**config.mk**
```make
export PLATFORM = asap7
export DESIGN_NAME = alu_issue_ctrl
export DESIGN_NICKNAME = d
export VERILOG_FILES = /design/src/rtl/alu_issue_ctrl.sv
export SDC_FILE = /design/constraint.sdc
export NUM_CORES = 1
export LEC_CHECK = 0
export BUFFER_PORTS_ARGS = -buffer_cell BUFx2_ASAP7_75t_R
export CAP_MARGIN = 20
export CELL_PAD_IN_SITES_DETAIL_PLACEMENT = 0
export CELL_PAD_IN_SITES_GLOBAL_PLACEMENT = 1
export CORE_MARGIN = 1
export CORE_UTILIZATION = 36
export CORNER = WC
export DETAILED_ROUTE_END_ITERATION = 16
export PLACE_DENSITY_LB_ADDON = 0.1
export SLEW_MARGIN = 25
export SYNTH_ARGS = -nofsm -noshare
export SYNTH_HDL_FRONTEND = slang
export SYNTH_SLANG_ARGS = --single-unit
```
**constraint.sdc**
```tcl
# times in ps, capacitances in fF
create_clock -name clk -period 780 [get_ports clk]
set_clock_uncertainty 20 [all_clocks]
set_input_delay 78 -clock clk [delete_from_list [all_inputs] [get_ports clk]]
set_output_delay 78 -clock clk [all_outputs]
set_load 0.5 [all_outputs]
```
**src/rtl/alu_issue_ctrl.sv**
```systemverilog
// Execute-stage sequencer for the multi-cycle ALU: accepts one op, holds it on the ALU,
// waits for a fixed latency or the ALU completion flag, then hands the result downstream.
// Optional mul/div abort on a stuck completion flag: define ALU_ISSUE_TIMEOUT_EN.
module alu_issue_ctrl #(
    parameter int unsigned FIXED_LAT      = 1,
    parameter int unsigned COMPLETE_MASK  = 2,
    parameter int unsigned TIMEOUT_CYCLES = 64
) (
    input  logic        clk,
    input  logic        rst,
    input  logic        in_valid,
    output logic        in_ready,
    input  logic [31:0] in_op1,
    input  logic [31:0] in_op2,
    input  logic [4:0]  in_opcode,
    output logic [31:0] alu_operator_1,
    output logic [31:0] alu_operator_2,
    output logic [4:0]  alu_opcode,
    output logic        alu_mdu_en,
    input  logic        alu_complete,
    input  logic [31:0] alu_answer,
    output logic        out_valid,
    input  logic        out_ready,
    output logic [31:0] out_answer,
    output logic        out_error,
    output logic        busy
);

    localparam int unsigned CNT_W = 8;

    localparam logic [CNT_W-1:0] CNT_MAX   = '1;
    localparam logic [CNT_W-1:0] FIX_LAST  = CNT_W'(FIXED_LAT - 1);
    localparam logic [CNT_W-1:0] MASK_CNT  = CNT_W'(COMPLETE_MASK);
    localparam logic [CNT_W-1:0] TMO_CNT   = CNT_W'(TIMEOUT_CYCLES);
    localparam logic [4:0]       MDU_FIRST = 5'b00010;
    localparam logic [4:0]       MDU_LAST  = 5'b01001;

`ifdef ALU_ISSUE_TIMEOUT_EN
    localparam logic TMO_EN = 1'b1;
`else
    localparam logic TMO_EN = 1'b0;
`endif

    localparam logic [2:0] S_IDLE    = 3'd0;
    localparam logic [2:0] S_LAUNCH  = 3'd1;
    localparam logic [2:0] S_WAIT    = 3'd2;
    localparam logic [2:0] S_CAPTURE = 3'd3;
    localparam logic [2:0] S_HOLD    = 3'd4;

    logic [2:0]       state_q,    state_d;
    logic [31:0]      op1_q,      op1_d;
    logic [31:0]      op2_q,      op2_d;
    logic [4:0]       opc_q,      opc_d;
    logic             mdu_q,      mdu_d;
    logic             mdu_en_q,   mdu_en_d;
    logic [CNT_W-1:0] cnt_q,      cnt_d;
    logic             tmo_q,      tmo_d;
    logic [31:0]      ans_q,      ans_d;
    logic             valid_q,    valid_d;
    logic             err_q,      err_d;
    logic             in_ready_q, in_ready_d;
    logic             busy_q,     busy_d;

    // Next-state and next-output logic
    always_comb begin
        state_d    = state_q;
        op1_d      = op1_q;
        op2_d      = op2_q;
        opc_d      = opc_q;
        mdu_d      = mdu_q;
        mdu_en_d   = mdu_en_q;
        cnt_d      = cnt_q;
        tmo_d      = tmo_q;
        ans_d      = ans_q;
        valid_d    = valid_q;
        err_d      = err_q;

        case (state_q)
            S_IDLE: begin
                if (in_valid && in_ready_q) begin
                    op1_d   = in_op1;
                    op2_d   = in_op2;
                    opc_d   = in_opcode;
                    mdu_d   = (in_opcode >= MDU_FIRST) && (in_opcode <= MDU_LAST);
                    state_d = S_LAUNCH;
                end
            end
            S_LAUNCH: begin
                mdu_en_d = mdu_q;
                cnt_d    = '0;
                tmo_d    = 1'b0;
                state_d  = S_WAIT;
            end
            S_WAIT: begin
                cnt_d = (cnt_q == CNT_MAX) ? cnt_q : cnt_q + CNT_W'(1);
                // A completion in the same cycle as the timeout takes priority
                if (!mdu_q) begin
                    if (cnt_q == FIX_LAST) begin
                        state_d = S_CAPTURE;
                    end
                end else if (alu_complete && (cnt_q >= MASK_CNT)) begin
                    state_d = S_CAPTURE;
                end else if (TMO_EN && (cnt_q >= TMO_CNT)) begin
                    tmo_d   = 1'b1;
                    state_d = S_CAPTURE;
                end
            end
            S_CAPTURE: begin
                ans_d    = tmo_q ? 32'd0 : alu_answer;
                err_d    = tmo_q;
                valid_d  = 1'b1;
                mdu_en_d = 1'b0;
                state_d  = S_HOLD;
            end
            S_HOLD: begin
                if (out_ready) begin
                    valid_d = 1'b0;
                    err_d   = 1'b0;
                    state_d = S_IDLE;
                end
            end
            default: begin
                state_d = S_IDLE;
            end
        endcase

        in_ready_d = (state_d == S_IDLE);
        busy_d     = (state_d != S_IDLE);
    end

    always_ff @(posedge clk or posedge rst) begin
        if (rst) begin
            state_q    <= S_IDLE;
            op1_q      <= '0;
            op2_q      <= '0;
            opc_q      <= '0;
            mdu_q      <= 1'b0;
            mdu_en_q   <= 1'b0;
            cnt_q      <= '0;
            tmo_q      <= 1'b0;
            ans_q      <= '0;
            valid_q    <= 1'b0;
            err_q      <= 1'b0;
            in_ready_q <= 1'b1;
            busy_q     <= 1'b0;
        end else begin
            state_q    <= state_d;
            op1_q      <= op1_d;
            op2_q      <= op2_d;
            opc_q      <= opc_d;
            mdu_q      <= mdu_d;
            mdu_en_q   <= mdu_en_d;
            cnt_q      <= cnt_d;
            tmo_q      <= tmo_d;
            ans_q      <= ans_d;
            valid_q    <= valid_d;
            err_q      <= err_d;
            in_ready_q <= in_ready_d;
            busy_q     <= busy_d;
        end
    end

    assign in_ready       = in_ready_q;
    assign busy           = busy_q;
    assign alu_operator_1 = op1_q;
    assign alu_operator_2 = op2_q;
    assign alu_opcode     = opc_q;
    assign alu_mdu_en     = mdu_en_q;
    assign out_valid      = valid_q;
    assign out_answer     = ans_q;
    assign out_error      = err_q;

endmodule

```
**asap7_excerpts/config.mk**
```make
# Some lines of asap7/config.mk
# The design's config.mk overrides what is set with ?=.
export DONT_USE_CELLS          = *x1p*_ASAP7* *xp*_ASAP7*
export DONT_USE_CELLS          += SDF* ICG*
export IO_PLACER_H             ?= M4
export IO_PLACER_V             ?= M5
export MIN_ROUTING_LAYER       ?= M2
export MIN_CLK_ROUTING_LAYER   ?= M4
export MAX_ROUTING_LAYER       ?= M7
```
**asap7_excerpts/tech.lef**
```lef
# Some lines of asap7/lef/asap7_tech_1x_201209.lef
LAYER M2
  TYPE ROUTING ;
  DIRECTION HORIZONTAL ;
  WIDTH 0.018 ;
  PITCH 0.045 0.036 ;
END M2
LAYER M3
  TYPE ROUTING ;
  DIRECTION VERTICAL ;
  PITCH 0.036 ;
  WIDTH 0.018 ;
END M3
LAYER M4
  TYPE ROUTING ;
  DIRECTION HORIZONTAL ;
  PITCH 0.048 ;
  WIDTH 0.024 ;
END M4
LAYER M5
  TYPE ROUTING ;
  DIRECTION VERTICAL ;
  PITCH 0.048 ;
  WIDTH 0.024 ;
END M5
LAYER M6
  TYPE ROUTING ;
  DIRECTION HORIZONTAL ;
  PITCH 0.064 ;
  WIDTH 0.032 ;
END M6
LAYER M7
  TYPE ROUTING ;
  DIRECTION VERTICAL ;
  PITCH 0.064 ;
  WIDTH 0.032 ;
  TYPE ROUTING ;
  DIRECTION VERTICAL ;
END M7
# Some lines of asap7/lef/asap7sc7p5t_28_R_1x_220121a.lef
SITE asap7sc7p5t
  CLASS CORE ;
  SIZE 0.054 BY 0.270 ;
END asap7sc7p5t
```
**asap7_excerpts/setRC.tcl**
```tcl
# Some lines of asap7/setRC.tcl
# Resistance in kohm and capacitance in fF, per um of wire. Final timing uses extracted values instead.
set_layer_rc -layer M2 -resistance 4.62311E-02 -capacitance 1.84542E-01
set_layer_rc -layer M3 -resistance 3.63251E-02 -capacitance 1.53955E-01
set_layer_rc -layer M4 -resistance 2.03083E-02 -capacitance 1.89434E-01
set_layer_rc -layer M5 -resistance 1.93005E-02 -capacitance 1.71593E-01
set_layer_rc -layer M6 -resistance 1.18619E-02 -capacitance 1.76146E-01
set_layer_rc -layer M7 -resistance 1.25311E-02 -capacitance 1.47030E-01
set_wire_rc -signal -resistance 3.23151E-02 -capacitance 1.73323E-01
set_wire_rc -clock -resistance 5.13971E-02 -capacitance 1.44549E-01
```
**asap7_excerpts/cells.lib**
```liberty
/* Parts of the Liberty data used for synthesis and timing (excerpt, values as in the source).
   Cells: for some kinds of gate, the type with the most instances after synthesis of run 1. It also
   covers part of the worst setup path after layout of run 1. Some of that path's arcs have their
   delay table, with only the index points near the path's slews and loads. Where several tables fit
   an arc's edges, the slowest sets its delay; tables that set no delay on this path are left out.
   Further tables are examples, with their first few index points only. Units and nominal
   conditions, the same in each file, are given once. Other cells, attributes and tables are
   omitted. */
/* asap7/lib/NLDM/asap7sc7p5t_INVBUF_RVT_SS_nldm_220122.lib.gz */
library (asap7sc7p5t_INVBUF_RVT_SS_nldm_211120) {
  delay_model : table_lookup;
  capacitive_load_unit (1,ff);
  leakage_power_unit : "1pW";
  time_unit : "1ps";
  voltage_unit : "1V";
  nom_temperature : 100;
  nom_voltage : 0.63;
  operating_conditions (PVT_0P63V_100C) {
    process : 1;
    temperature : 100;
    voltage : 0.63;
  }
  lu_table_template (delay_template_7x7_x1) {
    variable_1 : input_net_transition;
    variable_2 : total_output_net_capacitance;
  }
  cell (BUFx2_ASAP7_75t_R) {
    area : 0.0729;
    pin (Y) {
      direction : output;
      function : "A";
      max_capacitance : 92.16;
      timing () {
        related_pin : "A";
        timing_sense : positive_unate;
        timing_type : combinational;
        cell_fall (delay_template_7x7_x1) {
          index_1 ("40, 80, 160");
          index_2 ("11.52, 23.04");
          values ( \
            "66.8659, 94.9252", \
            "78.8034, 106.827", \
            "94.6481, 122.853" \
          );
        }
      }
    }
    pin (A) {
      direction : input;
      capacitance : 0.5065;
      rise_capacitance : 0.5065;
      fall_capacitance : 0.506375;
    }
  }
  cell (INVx1_ASAP7_75t_R) {
    area : 0.04374;
    leakage_power () {
      value : 707.158;
    }
    pin (Y) {
      direction : output;
      function : "!A";
      max_capacitance : 46.08;
      timing () {
        related_pin : "A";
        timing_sense : negative_unate;
        timing_type : combinational;
        cell_fall (delay_template_7x7_x1) {
          index_1 ("160, 320");
          index_2 ("2.88, 5.76, 11.52");
          values ( \
            "60.0924, 84.6722, 119.795", \
            "82.2933, 116.631, 166.354" \
          );
        }
      }
    }
    pin (A) {
      direction : input;
      capacitance : 0.578766;
      rise_capacitance : 0.578766;
      fall_capacitance : 0.578112;
    }
  }
}
/* asap7/lib/NLDM/asap7sc7p5t_OA_RVT_SS_nldm_211120.lib.gz */
library (asap7sc7p5t_OA_RVT_SS_nldm_211120) {
  lu_table_template (delay_template_7x7_x1) {
    variable_1 : input_net_transition;
    variable_2 : total_output_net_capacitance;
  }
  power_lut_template (power_template_7x7_x1) {
    variable_1 : input_transition_time;
    variable_2 : total_output_net_capacitance;
  }
  cell (OA21x2_ASAP7_75t_R) {
    area : 0.10206;
    leakage_power () {
      value : 2495.68;
    }
    pin (Y) {
      direction : output;
      function : "(A1 * B) + (A2 * B)";
      max_capacitance : 92.16;
      timing () {
        related_pin : "B";
        timing_sense : positive_unate;
        timing_type : combinational;
        when : "(A1 * !A2)";
        cell_rise (delay_template_7x7_x1) {
          index_1 ("20, 40, 80");
          index_2 ("1.44, 2.88, 5.76");
          values ( \
            "35.238, 41.0318, 51.1656", \
            "40.1875, 45.9779, 56.11", \
            "48.4416, 54.4008, 64.7197" \
          );
        }
      }
      internal_power () {
        related_pin : "B";
        when : "(!A1 * A2)";
        rise_power (power_template_7x7_x1) {
          index_1 ("5, 10, 20");
          index_2 ("1.44, 2.88");
          values ( \
            "0.137654, 0.143701", \
            "0.135728, 0.141562", \
            "0.132475, 0.137758" \
          );
        }
      }
    }
    pin (A1) {
      direction : input;
      capacitance : 0.513005;
      rise_capacitance : 0.508331;
      fall_capacitance : 0.513005;
    }
    pin (A2) {
      direction : input;
      capacitance : 0.542924;
      rise_capacitance : 0.542924;
      fall_capacitance : 0.542145;
    }
    pin (B) {
      direction : input;
      capacitance : 0.531608;
      rise_capacitance : 0.531608;
      fall_capacitance : 0.525547;
    }
  }
}
/* asap7/lib/NLDM/asap7sc7p5t_SEQ_RVT_SS_nldm_220123.lib */
library (asap7sc7p5t_SEQ_RVT_SS_nldm_220123) {
  lu_table_template (delay_template_7x7) {
    variable_1 : input_net_transition;
    variable_2 : total_output_net_capacitance;
  }
  power_lut_template (passive_power_template_7x1) {
    variable_1 : input_transition_time;
  }
  cell (DFFASRHQNx1_ASAP7_75t_R) {
    area : 0.37908;
    leakage_power () {
      value : 4004.39;
    }
    pin (QN) {
      direction : output;
      function : "IQN";
      max_capacitance : 46.08;
      timing () {
        related_pin : "CLK";
        timing_sense : non_unate;
        timing_type : rising_edge;
        cell_rise (delay_template_7x7) {
          index_1 ("20, 40");
          index_2 ("2.88, 5.76, 11.52, 23.04");
          values ( \
            "102.605, 124.919, 163.711, 237.961", \
            "109.524, 131.846, 170.7, 245.036" \
          );
        }
      }
    }
    pin (CLK) {
      direction : input;
      capacitance : 0.433982;
      rise_capacitance : 0.433982;
      fall_capacitance : 0.433396;
      internal_power () {
        when : "(!D * !RESETN * !SETN * !QN)";
        rise_power (passive_power_template_7x1) {
          index_1 ("5, 10, 20");
          values ( \
            "0.212268, 0.210696, 0.208206" \
          );
        }
      }
    }
    pin (D) {
      direction : input;
      capacitance : 0.527811;
      rise_capacitance : 0.527811;
      fall_capacitance : 0.521693;
    }
    pin (RESETN) {
      direction : input;
      capacitance : 0.704025;
      rise_capacitance : 0.704025;
      fall_capacitance : 0.701066;
    }
    pin (SETN) {
      direction : input;
      capacitance : 1.02641;
      rise_capacitance : 1.02641;
      fall_capacitance : 1.0259;
    }
    ff (IQN,IQNN) {
      clear : "!SETN";
      clocked_on : "CLK";
      next_state : "!D";
      preset : "!RESETN";
    }
  }
}
/* asap7/lib/NLDM/asap7sc7p5t_SIMPLE_RVT_SS_nldm_211120.lib.gz */
library (asap7sc7p5t_SIMPLE_RVT_SS_nldm_211120) {
  lu_table_template (delay_template_7x7_x1) {
    variable_1 : input_net_transition;
    variable_2 : total_output_net_capacitance;
  }
  cell (NAND2x1_ASAP7_75t_R) {
    area : 0.08748;
    pin (Y) {
      direction : output;
      function : "(!A) + (!B)";
      max_capacitance : 46.08;
      timing () {
        related_pin : "B";
        timing_sense : negative_unate;
        timing_type : combinational;
        cell_rise (delay_template_7x7_x1) {
          index_1 ("20, 40, 80");
          index_2 ("0.72, 1.44");
          values ( \
            "17.548, 22.3197", \
            "23.1055, 29.3877", \
            "30.7731, 39.3122" \
          );
        }
      }
    }
    pin (A) {
      direction : input;
      capacitance : 0.924899;
      rise_capacitance : 0.924899;
      fall_capacitance : 0.89242;
    }
    pin (B) {
      direction : input;
      capacitance : 0.924444;
      rise_capacitance : 0.924352;
      fall_capacitance : 0.924444;
    }
  }
  cell (OR4x1_ASAP7_75t_R) {
    area : 0.10206;
    pin (Y) {
      direction : output;
      function : "(A) + (B) + (C) + (D)";
      max_capacitance : 46.08;
      timing () {
        related_pin : "A";
        timing_sense : positive_unate;
        timing_type : combinational;
        cell_fall (delay_template_7x7_x1) {
          index_1 ("80, 160");
          index_2 ("5.76, 11.52");
          values ( \
            "100.724, 130.36", \
            "115.88, 146.335" \
          );
        }
      }
    }
    pin (A) {
      direction : input;
      capacitance : 0.553988;
      rise_capacitance : 0.553988;
      fall_capacitance : 0.55117;
    }
    pin (B) {
      direction : input;
      capacitance : 0.50988;
      rise_capacitance : 0.503481;
      fall_capacitance : 0.50988;
    }
    pin (C) {
      direction : input;
      capacitance : 0.505853;
      rise_capacitance : 0.497947;
      fall_capacitance : 0.505853;
    }
    pin (D) {
      direction : input;
      capacitance : 0.524946;
      rise_capacitance : 0.515291;
      fall_capacitance : 0.524946;
    }
  }
}
```
=== Word-level counts from Yosys, hierarchy flattened ===
Cells that the tools add are included.

* Register bits: 118
* Bits of input ports: 106
* Output and inout bits: 106

* $add $sub $neg: 1
* Order comparisons: 3
* Eq/ne operators: 7
* Muxes and demuxes: 12
* Reductions and logical operators: 13

{| class="wikitable"
|+ Operators by type and width
! kind !! count
|-
| 8-bit one-hot mux with 2 select lines || 1
|-
| 3-bit two-way mux || 5
|-
| 3-bit one-hot mux with 5 select lines || 1
|-
| 8-bit by 1-bit adder with 8-bit output, second input constant || 1
|-
| 8-bit equality test, second input constant || 1
|-
| 8-bit by 2-bit >= comparator with 1-bit output, second input constant || 1
|-
| 8-bit logical NOT || 1
|-
| 8-bit two-way mux || 1
|-
| 3-bit by 2-bit equality test with 1-bit output, second input constant || 2
|-
| 3-bit logical NOT || 2
|-
| 1-bit one-hot mux with 2 select lines || 3
|-
| 2-bit AND reduction || 3
|-
| 2-bit nonzero test || 3
|-
| 5-bit by 2-bit >= comparator with 1-bit output, second input constant || 1
|-
| 5-bit by 4-bit less-or-equal comparator with 1-bit output, second input constant || 1
|-
| 2-bit inequality test, second input constant || 2
|-
| 3-bit by 1-bit equality test with 1-bit output, second input constant || 1
|-
| 3-bit equality test, second input constant || 1
|-
| 1-bit logical AND || 3
|-
| 3-bit nonzero test || 1
|-
| 1-bit two-way mux || 1
|}

=== Depth between registers and ports, before layout ===
Gate-level depths: netlist of run 1.

* Word-level depth: 6
* Depth in mapped cells: 7
* Mapped depth without buffers: 4

=== Worst setup path after synthesis of run 1 ===
No wires, ideal clock.

* Path type: reg2reg
* Start point: register cnt_q[2]
* End point: register cnt_q[5]
* Setup time: 35.4 ps
* Arrival time: 379.1 ps
* Required time: 724.6 ps
* Path slack: 345.5 ps
* Stages on the path, launching flop included: 6
* Cells stage by stage: DFFASRHQNx1 OR5x2 OA211x2 BUFx6f AOI21x1 AO221x2

* Word-level cells in the longest chain between the ends: 3
* Elaborated cells on any way between the ends: 6
* Those cells by class: add/sub: 1; eq/ne: 2; mux: 2; reduce/logical: 1

{| class="wikitable"
|+ RTL lines
! what !! line !! RTL
|-
| from (decl) || 56 || <nowiki>logic [CNT_W-1:0] cnt_q, cnt_d;</nowiki>
|-
| from (signal assigned) || 153 || <nowiki>cnt_q <= cnt_d;</nowiki>
|-
| 8-bit by 1-bit adder with 8-bit output or 8-bit equality test (tied branches) || 95 || <nowiki>cnt_d = (cnt_q == CNT_MAX) ? cnt_q : cnt_q + CNT_W'(1);</nowiki>
|-
| 8-bit two-way mux or 2-bit inequality test (tied branches) || -- ||
|-
| 8-bit one-hot mux with 2 select lines or 2-bit AND reduction (tied branches) || -- ||
|}

Parallel ways exist; a longest one is shown, timed or not. The select of a mux whose other input is x is not followed.
A chain may end at the register's enable or synchronous reset.

=== Worst setup path in the final report of run 1 ===
* Start point: register state_q[1]
* End point: register opc_q[2] (netlist: alu_opcode[2])

* Word-level cells in the longest chain between the ends: 2

{| class="wikitable"
|+ RTL lines
! what !! line !! RTL
|-
| from (decl) || 50 || <nowiki>logic [2:0] state_q, state_d;</nowiki>
|-
| from (signal assigned) || 147 || <nowiki>state_q <= state_d;</nowiki>
|-
| 3-bit logical NOT || 78 || <nowiki>case (state_q)</nowiki>
|-
| 2-bit AND reduction (no source line) || -- ||
|-
| to (signal assigned) || 150 || <nowiki>opc_q <= opc_d;</nowiki>
|-
| to (decl) || 53 || <nowiki>logic [4:0] opc_q, opc_d;</nowiki>
|}

Every way passes these cells.

=== Cells and area after synthesis of run 1, for the excerpt's cell types ===
{| class="wikitable"
|+ Instances and area
! cell !! count !! total area (um2)
|-
| INVx1 || 119 || 5.205
|-
| DFFASRHQNx1 || 117 || 44.352
|-
| OA21x2 || 103 || 10.512
|-
| NAND2x1 || 37 || 3.237
|-
| BUFx2 || 23 || 1.677
|-
| OR4x1 || 4 || 0.408
|-
| other types (24) || 127 || 12.510
|-
| total || 530 || 77.901
|}

=== Cell delays on the worst setup path of the routed design of run 1 ===
Extracted parasitics: loads include the wires, and delays are computed at the effective capacitance, not at the whole load.

* Path type: reg2reg
* Clock arrival at the launching flip-flop: 120.2 ps

{| class="wikitable"
|+ Arc by arc
! cell !! timing arc !! transitions !! input wire delay (ps) !! slew at the input (ps) !! fanout !! load capacitance (fF) !! cell delay (ps) !! output arrival (ps)
|-
| DFFASRHQNx1 || CLK->QN || rise->rise || 0.0 || 20.9 || 11 || 10.39 || 155.2 || 275.4
|-
| INVx1 || A->Y || rise->fall || 2.2 || 171.7 || 7 || 4.20 || 73.1 || 350.7
|-
| OR4x1 || A->Y || fall->fall || 0.3 || 86.3 || 10 || 7.59 || 110.8 || 461.8
|-
| BUFx2 || A->Y || fall->fall || 0.3 || 94.4 || 19 || 12.11 || 81.7 || 543.8
|-
| NAND2x1 || B->Y || fall->rise || 2.6 || 73.1 || 1 || 0.58 || 27.9 || 574.4
|-
| OA21x2 || B->Y || rise->rise || 0.0 || 30.4 || 1 || 0.68 || 34.7 || 609.1
|}

* Arrival time: 609.2 ps
* Required time: 847.6 ps
* Path slack: 238.4 ps

==> results of run 1 <==
[worst max path at each step]
| stage | start | endpoint | slack, ps | cells past startpoint |
|---|---|---|---|---|
| floorplan | rst | in_ready | 325 | 1 |
| global placement | state_q[2] | out_answer[30] | 240 | 4 |
| detailed placement | state_q[1] | alu_operator_2[7] | 239 | 5 |
| CTS | state_q[1] | alu_operator_2[7] | 235 | 5 |
| global route | state_q[1] | alu_operator_2[6] | 220 | 5 |
| finish | state_q[1] | alu_opcode[2] | 238 | 5 |
[synthesized netlist by cell type]
| cell | n | share of area [%] |
|---|---|---|
| OR4x2 | 2 | 0.30 |
| OR2x2 | 69 | 7.7 |
| TIELOx1 | 1 | 0.056 |
| AND2x6 | 1 | 0.22 |
| AO21x1 | 4 | 0.45 |
| BUFx4f | 2 | 0.30 |
| NOR2x1 | 2 | 0.22 |
| OA21x2 | 103 | 13 |
| AOI211x1 | 1 | 0.22 |
| AOI21x1 | 1 | 0.15 |
| BUFx6f | 2 | 0.37 |
| BUFx2 | 23 | 2.2 |
| OA211x2 | 3 | 0.45 |
| OAI21x1 | 5 | 0.75 |
| INVx1 | 119 | 6.7 |
| OR5x2 | 1 | 0.17 |
| BUFx3 | 3 | 0.34 |
| OR3x1 | 4 | 0.45 |
| AO22x1 | 1 | 0.17 |
| NAND2x1 | 37 | 4.2 |
| AOI221x1 | 2 | 0.52 |
| AO221x2 | 3 | 0.62 |
| TIEHIx1 | 1 | 0.056 |
| OR4x1 | 4 | 0.52 |
| NOR3x1 | 2 | 0.41 |
| AND4x1 | 4 | 0.52 |
| AND3x1 | 8 | 0.90 |
| XOR2x2 | 1 | 0.21 |
| AND2x2 | 4 | 0.45 |
| DFFASRHQNx1 | 117 | 57 |
[worst max-delay path, delay by kind of cell (launching register included)]
kind,cells,cell delay [ps]
flops,1,155
compound gates,1,35
simple gates,2,139
buf+inv,2,155
[repair_timing]
item | in CTS | in global routing
setup endpoints to repair | 0 | 0
hold buffers | 141 | 0
endpoints found under the hold margin | 171 | 0
[sequential cells by signal, summed over array words and instances, names as in the netlist]
| name | flops |
|---|---|
| cnt_q | 8 |
| alu_operator_2 | 32 |
| out_valid | 1 |
| alu_operator_1 | 32 |
| out_answer | 32 |
| alu_opcode | 5 |
| mdu_q | 1 |
| in_ready | 1 |
| state_q | 3 |
| busy | 1 |
| alu_mdu_en | 1 |
[area by class of cell]
type,instances,area (um2)
tie,118,5.16
clock buffer,22,4.20
timing repair buffer,365,27.4
fill,1188,97.2
tap,108,3.15
multi-input combinational,262,25.8
sequential,117,44.4
inverter,119,5.26
clock inverter,10,0.846
[metal layers]
| metal | up-vias | global-route usage (%) | wire [um] |
|---|---|---|---|
| M2 | 3356 | 18.1 | 708 |
| M1 | 2447 | - | - |
| M4 | 137 | 3.13 | 165 |
| M5 | 0 | 3.60 | 116 |
| M3 | 363 | 16.6 | 903 |
| M6 | 0 | 0 | 0 |
| M7 | - | 0 | 0 |
[power groups by stage]
stage               combinational, mW  sequential [mW]  clock, mW
floorplan                       0.212            0.273          0
global placement                0.297            0.282          0
detailed placement              0.299            0.282          0
CTS                             0.310            0.280      0.153
global route                    0.328            0.283      0.158
finish                          0.309            0.279      0.151
[per-stage QoR]
stage               hold WS [ps]  utilization (%)
floorplan                   59.1                -
global placement            64.3             46.7
CTS                         11.6             54.1
detailed placement          63.1             46.9
global route                11.2             54.4
finish                    -0.223             54.4
[kinds of logic after synthesis]
kind of cell / Yosys count
compound gates: 123
simple gates: 138
other cells: 2
buf+inv: 149
flops: 117
xor+xnor: 1
==> impl_metrics.ini, run 1 <==
[pwr]
ir_worst_vdd_mv = 1.83
p_per_area_nw_per_um2 = 6360
p_sw_share_pct = 30.0
p_comb_share_pct = 41.8
p_leak_nw = 1170
p_clk_share_pct = 20.4
p_total_mw = 0.739
internal-power_mw = 0.516
netSwitchingPower_mw = 0.221
seqPwrFrac_pct = 37.8

[global_route]
grt_pass1_vias = 6240
grt.overflow.total = 0
grt_max_degree = 71
grt_pass1_wl_um = 3020
grtUsageTotal_pct = 8.41

[timing]
finalWorstSetupSlack_ps = 238
final-max-slew-violation-count = 0
rsz0062_at_grt = no
fmax_ghz = 1.85
worstMarginPinSlew_ps = 248
tns_ps = 0
finalCriticalPeriod_ps = 542
finalCritPeriodShare_pct = 69.4
setup_viol = 0
relSlewSlack_pct = 22.6
fin_hold_ws_ps = -0.223
hold_viol = 1

[worst_setup_path]
arrival_ps = 609
cp_max_fo = 19
r2r-start = state_q[1]
startpoint_type = register
cpPeakStageDelay_ps = 155
end_kind = register
crit_chain = INVx1, OR4x1, BUFx2, NAND2x1, OA21x2
path_class = register to register
worstRegToRegCells = 5
cp_data_required_time_ps = 848
slowest_stage = DFFASRHQNx1
ff2ff_setup_slack_ps = 238
r2r-end = alu_opcode[2]

[floorplan]
ios = 212
chipHeight_um = 16.7
die_w_um = 16.7
coreArea_um2 = 213
placementRows = 54
dieArea_um2 = 279
start_util_pct = 36.5

[outcome]
violations = hold timing
status = finished with violations

[synthesis]
synth_area_um2 = 77.9
ys_ff_latch = 117
synth_compound_area_share_pct = 16.8
synth-warning-count = 1
avgSynthCellArea_um2 = 0.147
synth_simple_gate_area_share_pct = 16.1
ys_types = 30
netlist_instances = 530
ys_seq_area_share_pct = 56.9
synth-xor-area-share_pct = 0.206
synth_comb_area_leader = compound AO/OA/AOI/OAI gates
synth-adder-area-share_pct = 0

[finish]
layout-drive-gt1-share_pct = 57.7
final_cell_mix = BUFx2 (353), INVx1 (118), DFFASRHQNx1 (117), TIEHIx1 (117), OA21x2 (103)
nets = 1106
stdcell_area_um2 = 116
fin_cells = 1121
n_antenna_cell = 0
area.growth.synth_to_final_pct = 49.1
final_common_cell = BUFx2

[clocking]
clk_path_buf_depth = 2
clk_latency_ps = 122
cts_tree = built
cts.sinks = 117
cts_setup_buffers = 0
cts-resized-gates = 0
numCtsBuffers = 17
clk_pin_slew_ps = 21
cts_root_buffer = BUFx4
htree_num_levels = 4

[detailed_routing]
antenna_left = 0
wl_per_cell_um = 1.69
via_count = 6303
drc = 0
drt_wl_total_um = 1890
via_per_inst = 5.62
drtIter0Drc = 82
first_pass_iters = 3

[flow_run]
max_cap_viol_count = 0

[placement]
pre_cts_slack_ps = 239
placed_cells = 944
port_buffers = 210
place.gp.congestion = 0.541
dpl-instance-area_um2 = 100
dp_hpwl_um = 1370

[hold_path]
hp-class = primary input to asynchronous set/reset pin
Note: power is estimated with default switching activity, not from simulation.
==> run 2, diff against run 1 <==
--- a/config.mk
+++ b/config.mk
@@ -5,12 +5,13 @@
 export SDC_FILE = /design/constraint.sdc
 export NUM_CORES = 1
 export LEC_CHECK = 0
+export ABC_AREA = 1
 export BUFFER_PORTS_ARGS = -buffer_cell BUFx2_ASAP7_75t_R
 export CAP_MARGIN = 20
 export CELL_PAD_IN_SITES_DETAIL_PLACEMENT = 0
 export CELL_PAD_IN_SITES_GLOBAL_PLACEMENT = 1
 export CORE_MARGIN = 1
-export CORE_UTILIZATION = 36
+export CORE_UTILIZATION = 40
 export CORNER = WC
 export DETAILED_ROUTE_END_ITERATION = 16
 export PLACE_DENSITY_LB_ADDON = 0.1
==> constraint.sdc (replaced) <==
# times in ps, capacitances in fF
create_clock -name clk -period 520 [get_ports clk]
set_clock_uncertainty 20 [all_clocks]
set_input_delay 52 -clock clk [delete_from_list [all_inputs] [get_ports clk]]
set_output_delay 52 -clock clk [all_outputs]
set_load 0.5 [all_outputs]
==> run 2 against run 1 <==
Net effect: the run now ends clean; sequential share of layout area fell by 3.3 points; count of clock-buffer cells in the layout rose by 4; combinational power rose by 80%; clock power rose by 54%; final cell count rose by 15%; sequential cell count did not move; via count rose by 8.2%; sequential power rose by 47%; synthesized cell count fell by 0.57%; critical path depth rose by 1; die area fell by 10%; critical path type unchanged; largest cell class unchanged.
==> impl_metrics.ini, run 2 <==
[detailed_routing]
drc = 0
wl_per_cell_um = 1.47
via_per_inst = 5.31
drt_wl_total_um = 1890
drtIter0Drc = 123
antenna_left = 0
first_pass_iters = 3
via_count = 6821

[synthesis]
ys_seq_area_share_pct = 58.1
synth_flop_cell = DFFASRHQNx1
netlist_instances = 527
synth-warning-count = 1
synthDominantCellAreaShare_pct = 58.1
ys_types = 29
avgSynthCellArea_um2 = 0.145
yosysMostFrequentCell = DFFASRHQNx1
ys_top_cells_by_count = DFFASRHQNx1 (117), INVx1 (116), NOR2x1 (106)
synth_area_leaders = DFFASRHQNx1 (58%), NOR2x1 (12%), AO21x1 (12%)
ys_ff_latch = 117
synth_top_area_cell = DFFASRHQNx1
synth_area_um2 = 76.3
async_flop_share_pct = 100

[clocking]
cts-resized-gates = 0
htree_num_levels = 4
clk_latency_ps = 122
cts.sinks = 117
numCtsBuffers = 17
cts_setup_buffers = 0
clk_path_buf_depth = 2
clk_pin_slew_ps = 21
cts_hold_buffers = 195
cts_root_buffer = BUFx4
cts_tree = built

[floorplan]
ios = 212
start_util_pct = 41.1
chipHeight_um = 15.8
coreArea_um2 = 186
die_w_um = 15.8
placementRows = 50
dieArea_um2 = 250

[finish]
layout-drive-gt1-share_pct = 49.7
final_common_cell = BUFx2
area.growth.synth_to_final_pct = 66.6
nets = 1277
num-fill-cells = 1043
fin_util_pct = 68.4
fin_cells = 1284
stdcell_area_um2 = 127
final_cell_mix = BUFx2 (530), DFFASRHQNx1 (117), TIEHIx1 (117)
n_antenna_cell = 0

[placement]
dpl-instance-area_um2 = 98.5
port_buffers = 210
pre_cts_slack_ps = 75.1
place.gp.congestion = 0.575
placed_cells = 936
dp_hpwl_um = 1260

[hold_path]
hp-class = primary input to register
worstHoldStart = in_opcode[3]
hold_end = mdu_q
hold_depth = 5

[pwr]
internal-power_mw = 0.816
p_per_area_nw_per_um2 = 9420
seqPwrFrac_pct = 34.2
p_comb_share_pct = 46.5
p_clk_share_pct = 19.3
p_leak_nw = 1270
ir_worst_vdd_mv = 3.22
p_sw_share_pct = 31.7
netSwitchingPower_mw = 0.380

[worst_setup_path]
cpPeakStageDelay_ps = 112
worstRegToRegCells = 6
critPathLaunch = state_q[1]
crit_chain = NAND2x1, NOR3x1, BUFx5, NOR2x1, AO21x1, BUFx2
arrival_ps = 548
cp_max_fo = 60
slowest_stage = DFFASRHQNx1
r2r-end = alu_operator_1[8]
path_class = register to register
cp_data_required_time_ps = 586
end_kind = register
r2r-start = state_q[1]
startpoint_type = register
ff2ff_setup_slack_ps = 39

[global_route]
grt.overflow.total = 0
grt_pass1_wl_um = 2850
grt_max_degree = 81
grt_pass1_vias = 6317
grtUsageTotal_pct = 8.90

[timing]
final-max-slew-violation-count = 0
finalWorstSetupSlack_ps = 38.7
tns_ps = 0
relSlewSlack_pct = 39.8
finalCritPeriodShare_pct = 92.6
hold_viol = 0
fmax_ghz = 2.08
rsz0062_at_grt = no
finalCriticalPeriod_ps = 481
worstMarginPinSlew_ps = 193
setup_viol = 0

[outcome]
status = finished clean

[flow_run]
max_cap_viol_count = 0
run 2: cell count changes after synthesis, moves of 6 or more:
cell | before | now
BUFx2 | 23 | 15
OR2x2 | 69 | 1
OA21x2 | 103 | 1
NAND2x1 | 37 | 12
NOR2x1 | 2 | 106
NAND3x1 | 0 | 6
AO21x1 | 4 | 102
run 2: cell type report:
cell class                 instances  area (um2)  share of cell area (%)
multi-input combinational        261        24.4                    19.2
tap                              100        2.92                    2.29
sequential                       117        44.4                    34.9
inverter                         122        5.54                    4.36
clock buffer                      26        4.72                    3.71
clock inverter                     6       0.452                   0.355
timing repair buffer             534        39.6                    31.2
tie                              118        5.16                    4.06
run 2: power groups by stage:
stage                     logic [mW]  clock network (mW)  registers (mW)
after floorplan                0.290                   0           0.404
after global placement         0.416                   0           0.410
after detailed placement       0.420                   0           0.412
after CTS                      0.506               0.235           0.409
after global routing           0.591               0.241           0.416
final                          0.556               0.232           0.409
run 2: routing by layer:
| layer | wire length [um] | up-vias | global-route usage [%] |
|---|---|---|---|
| M1 | - | 2749 | - |
| M2 | 648 | 3536 | 18.5 |
| M3 | 924 | 400 | 17.4 |
| M4 | 191 | 136 | 3.78 |
| M5 | 124 | 0 | 4.33 |
| M6 | 0 | 0 | 0 |
| M7 | 0 | - | 0 |
run 2: logic make-up (layout without fill, tap and decap cells):
group / Yosys count / after routing / share of synthesized area [%]
DFF: 117 / 117 / 58.1
and+or+nand+nor: 147 / 147 / 18.4
buffers and inverters: 147 / 688 / 9.84
AOI/OAI and AO/OA: 114 / 114 / 13.6
other: 2 / 118 / 0.115
run 2: worst max-delay path by stage:
stage | endpoint | slack (ps) | cells past startpoint
floorplan | in_ready | 91 | 1
global placement | cnt_q[1] | 84 | 7
detailed placement | cnt_q[1] | 75 | 7
CTS | alu_operator_1[15] | 58 | 6
global route | alu_operator_1[8] | 36 | 6
finish | alu_operator_1[8] | 39 | 6
run 2: metrics by stage:
stage	total power, mW	hold slack [ps]
final	1.20	9.09
after global routing	1.25	4.35
after CTS	1.15	-60.3
after detailed placement	0.832	66.7
after global placement	0.826	64.7
after floorplan	0.694	42.6
run 2: worst max-delay path: cells and delay by family, from the launching register on:
family	cells	cell delay, ps
AO/OA/AOI/OAI	1	31
AND/OR/NAND/NOR	3	132
flip-flops	1	112
buffers and inverters	2	120
==> run 3, diff against run 2 <==
==> constraint.sdc (replaced) <==
# times in ps, capacitances in fF
create_clock -name clk -period 520 [get_ports clk]
set_clock_uncertainty 20 [all_clocks]
set_input_delay 26 -clock clk [delete_from_list [all_inputs] [get_ports clk]]
set_output_delay 26 -clock clk [all_outputs]
set_load 0.5 [all_outputs]
==> run 3 against run 2 <==
Net effect: power rose by 3.4%; utilization grew 4.4 points; wire length increased by 15%; via count grew 9.7%; register-to-register slack improved by 23 ps; combinational power grew 4.0%; die area unchanged; sequential share of layout area down 2.1 points; critical path depth is the same; largest cell class is now non-clock buffers; largest power group unchanged; highest routed layer unchanged.
==> impl_metrics.ini, run 3 (synthesis results as in run 2) <==
[outcome]
status = finished clean

[floorplan]
start_util_pct = 41.1
die_w_um = 15.8
ios = 212
dieArea_um2 = 250
chipHeight_um = 15.8
placementRows = 50
coreArea_um2 = 186

[clocking]
clk_pin_slew_ps = 21
cts_tree = built
clk_latency_ps = 121
cts.sinks = 117
numCtsBuffers = 17
htree_num_levels = 4
cts_setup_buffers = 0
clk_path_buf_depth = 2
cts_root_buffer = BUFx4

[pwr]
netSwitchingPower_mw = 0.392
p_per_area_nw_per_um2 = 9140
internal-power_mw = 0.844
p_clk_share_pct = 20.1
p_comb_share_pct = 46.7
ir_worst_vdd_mv = 3.13
seqPwrFrac_pct = 33.2
p_leak_nw = 1380
p_sw_share_pct = 31.7

[timing]
setup_viol = 0
fmax_ghz = 2.18
rsz0062_at_grt = no
finalCritPeriodShare_pct = 88.2
finalCriticalPeriod_ps = 458
final-max-slew-violation-count = 0
fin_hold_ws_ps = 0.347
relSlewSlack_pct = 37.1
hold_viol = 0
tns_ps = 0
worstMarginPinSlew_ps = 201

[worst_setup_path]
cp_data_required_time_ps = 586
path_class = register to register
cp_max_fo = 29
startpoint_type = register
end_kind = register
arrival_ps = 525

[finish]
area.growth.synth_to_final_pct = 77.4
stdcell_area_um2 = 135
final_cell_mix = BUFx2 (636), DFFASRHQNx1 (117), TIEHIx1 (117)
fin_util_pct = 72.9
layout-drive-gt1-share_pct = 53.8
nets = 1384
n_antenna_cell = 0
final_common_cell = BUFx2

[placement]
place.gp.congestion = 0.567
port_buffers = 210
dp_hpwl_um = 1270
dpl-instance-area_um2 = 98.4

[detailed_routing]
antenna_left = 0
wl_per_cell_um = 1.56
via_count = 7485
drt_wl_total_um = 2170
via_per_inst = 5.38
drc = 0
drtIter0Drc = 136
first_pass_iters = 4

[global_route]
grt_pass1_vias = 6508
grt_pass1_wl_um = 2900
grt_max_degree = 76
grt.overflow.total = 0
grtUsageTotal_pct = 9.01

[hold_path]
hp-class = primary input to register

[flow_run]
max_cap_viol_count = 0
==> run 3: changes by cell type in the layout (fill, tap and decap cells not counted), sizes merged <==
cell / delta
BUF: +109
INV: -2
==> run 3: timing repair <==
item                       4_1_cts  5_1_grt
setup endpoints to repair        0        0
resized for setup                0        0
hold buffers                   195      227
hold endpoints to repair       180      192
==> run 3: power by group through the flow <==
stage | Sequential, mW | Clock [mW] | Combinational, mW
after global routing | 0.417 | 0.259 | 0.611
final | 0.411 | 0.249 | 0.578
after detailed placement | 0.411 | 0 | 0.421
after floorplan | 0.404 | 0 | 0.290
after CTS | 0.409 | 0.251 | 0.507
after global placement | 0.410 | 0 | 0.417
==> run 3: metrics by stage <==
| stage | cells | setup slack (ps) | power [mW] |
|---|---|---|---|
| 2_1_floorplan | 643 | 103 | 0.694 |
| 3_3_place_gp | 935 | 84.7 | 0.827 |
| 3_5_place_dp | 935 | 75.1 | 0.833 |
| 4_1_cts | 1162 | 75.2 | 1.17 |
| 5_1_grt | 1391 | 48.4 | 1.29 |
| 6_report | 1391 | 61.6 | 1.24 |
==> run 3: final timing paths <==
| path | start | endpoint | slack, ps | cells past startpoint |
|---|---|---|---|---|
| worst max-delay path | state_q[1] | alu_operator_1[29] | 62 | 6 |
| max in group asynchronous | rst | alu_operator_2[21] | 304 | 9 |
| worst min register to register | cnt_q[7] | cnt_q[7] | 72 | 1 |
| min in group asynchronous | rst | in_ready | 27 | 7 |
| worst max register to register | state_q[1] | alu_operator_1[29] | 62 | 6 |
| worst min-delay path | in_valid | in_ready | 0.3 | 5 |
==> run 3: critical path, cell delays in order (launching register included) <==
cell and delay [ps]:
DFFASRHQNx1 111, NAND2x1 45, NOR3x1 46, BUFx2 100
NOR2x1 35, AO21x1 32, BUFx2 27
==> run 3: cell type report <==
class                   instances  area [um2]
inverters                     122        5.54
well taps                     100        2.92
multi-input cells             261        24.4
clock buffers                  28        5.31
tie cells                     118        5.16
clock inverters                 4       0.321
flip-flops and latches        117        44.4
fillers                       885        50.5
repair buffers                641        47.5
==> run 3: per-layer routing <==
metal  vias up  track usage (%)  wire (um)
M1        2964                -          -
M2        3896             17.8        678
M3         478             18.4       1140
M4         147             3.96        217
M5           0             4.15        130
M6           0                0          0
M7           -                0          0
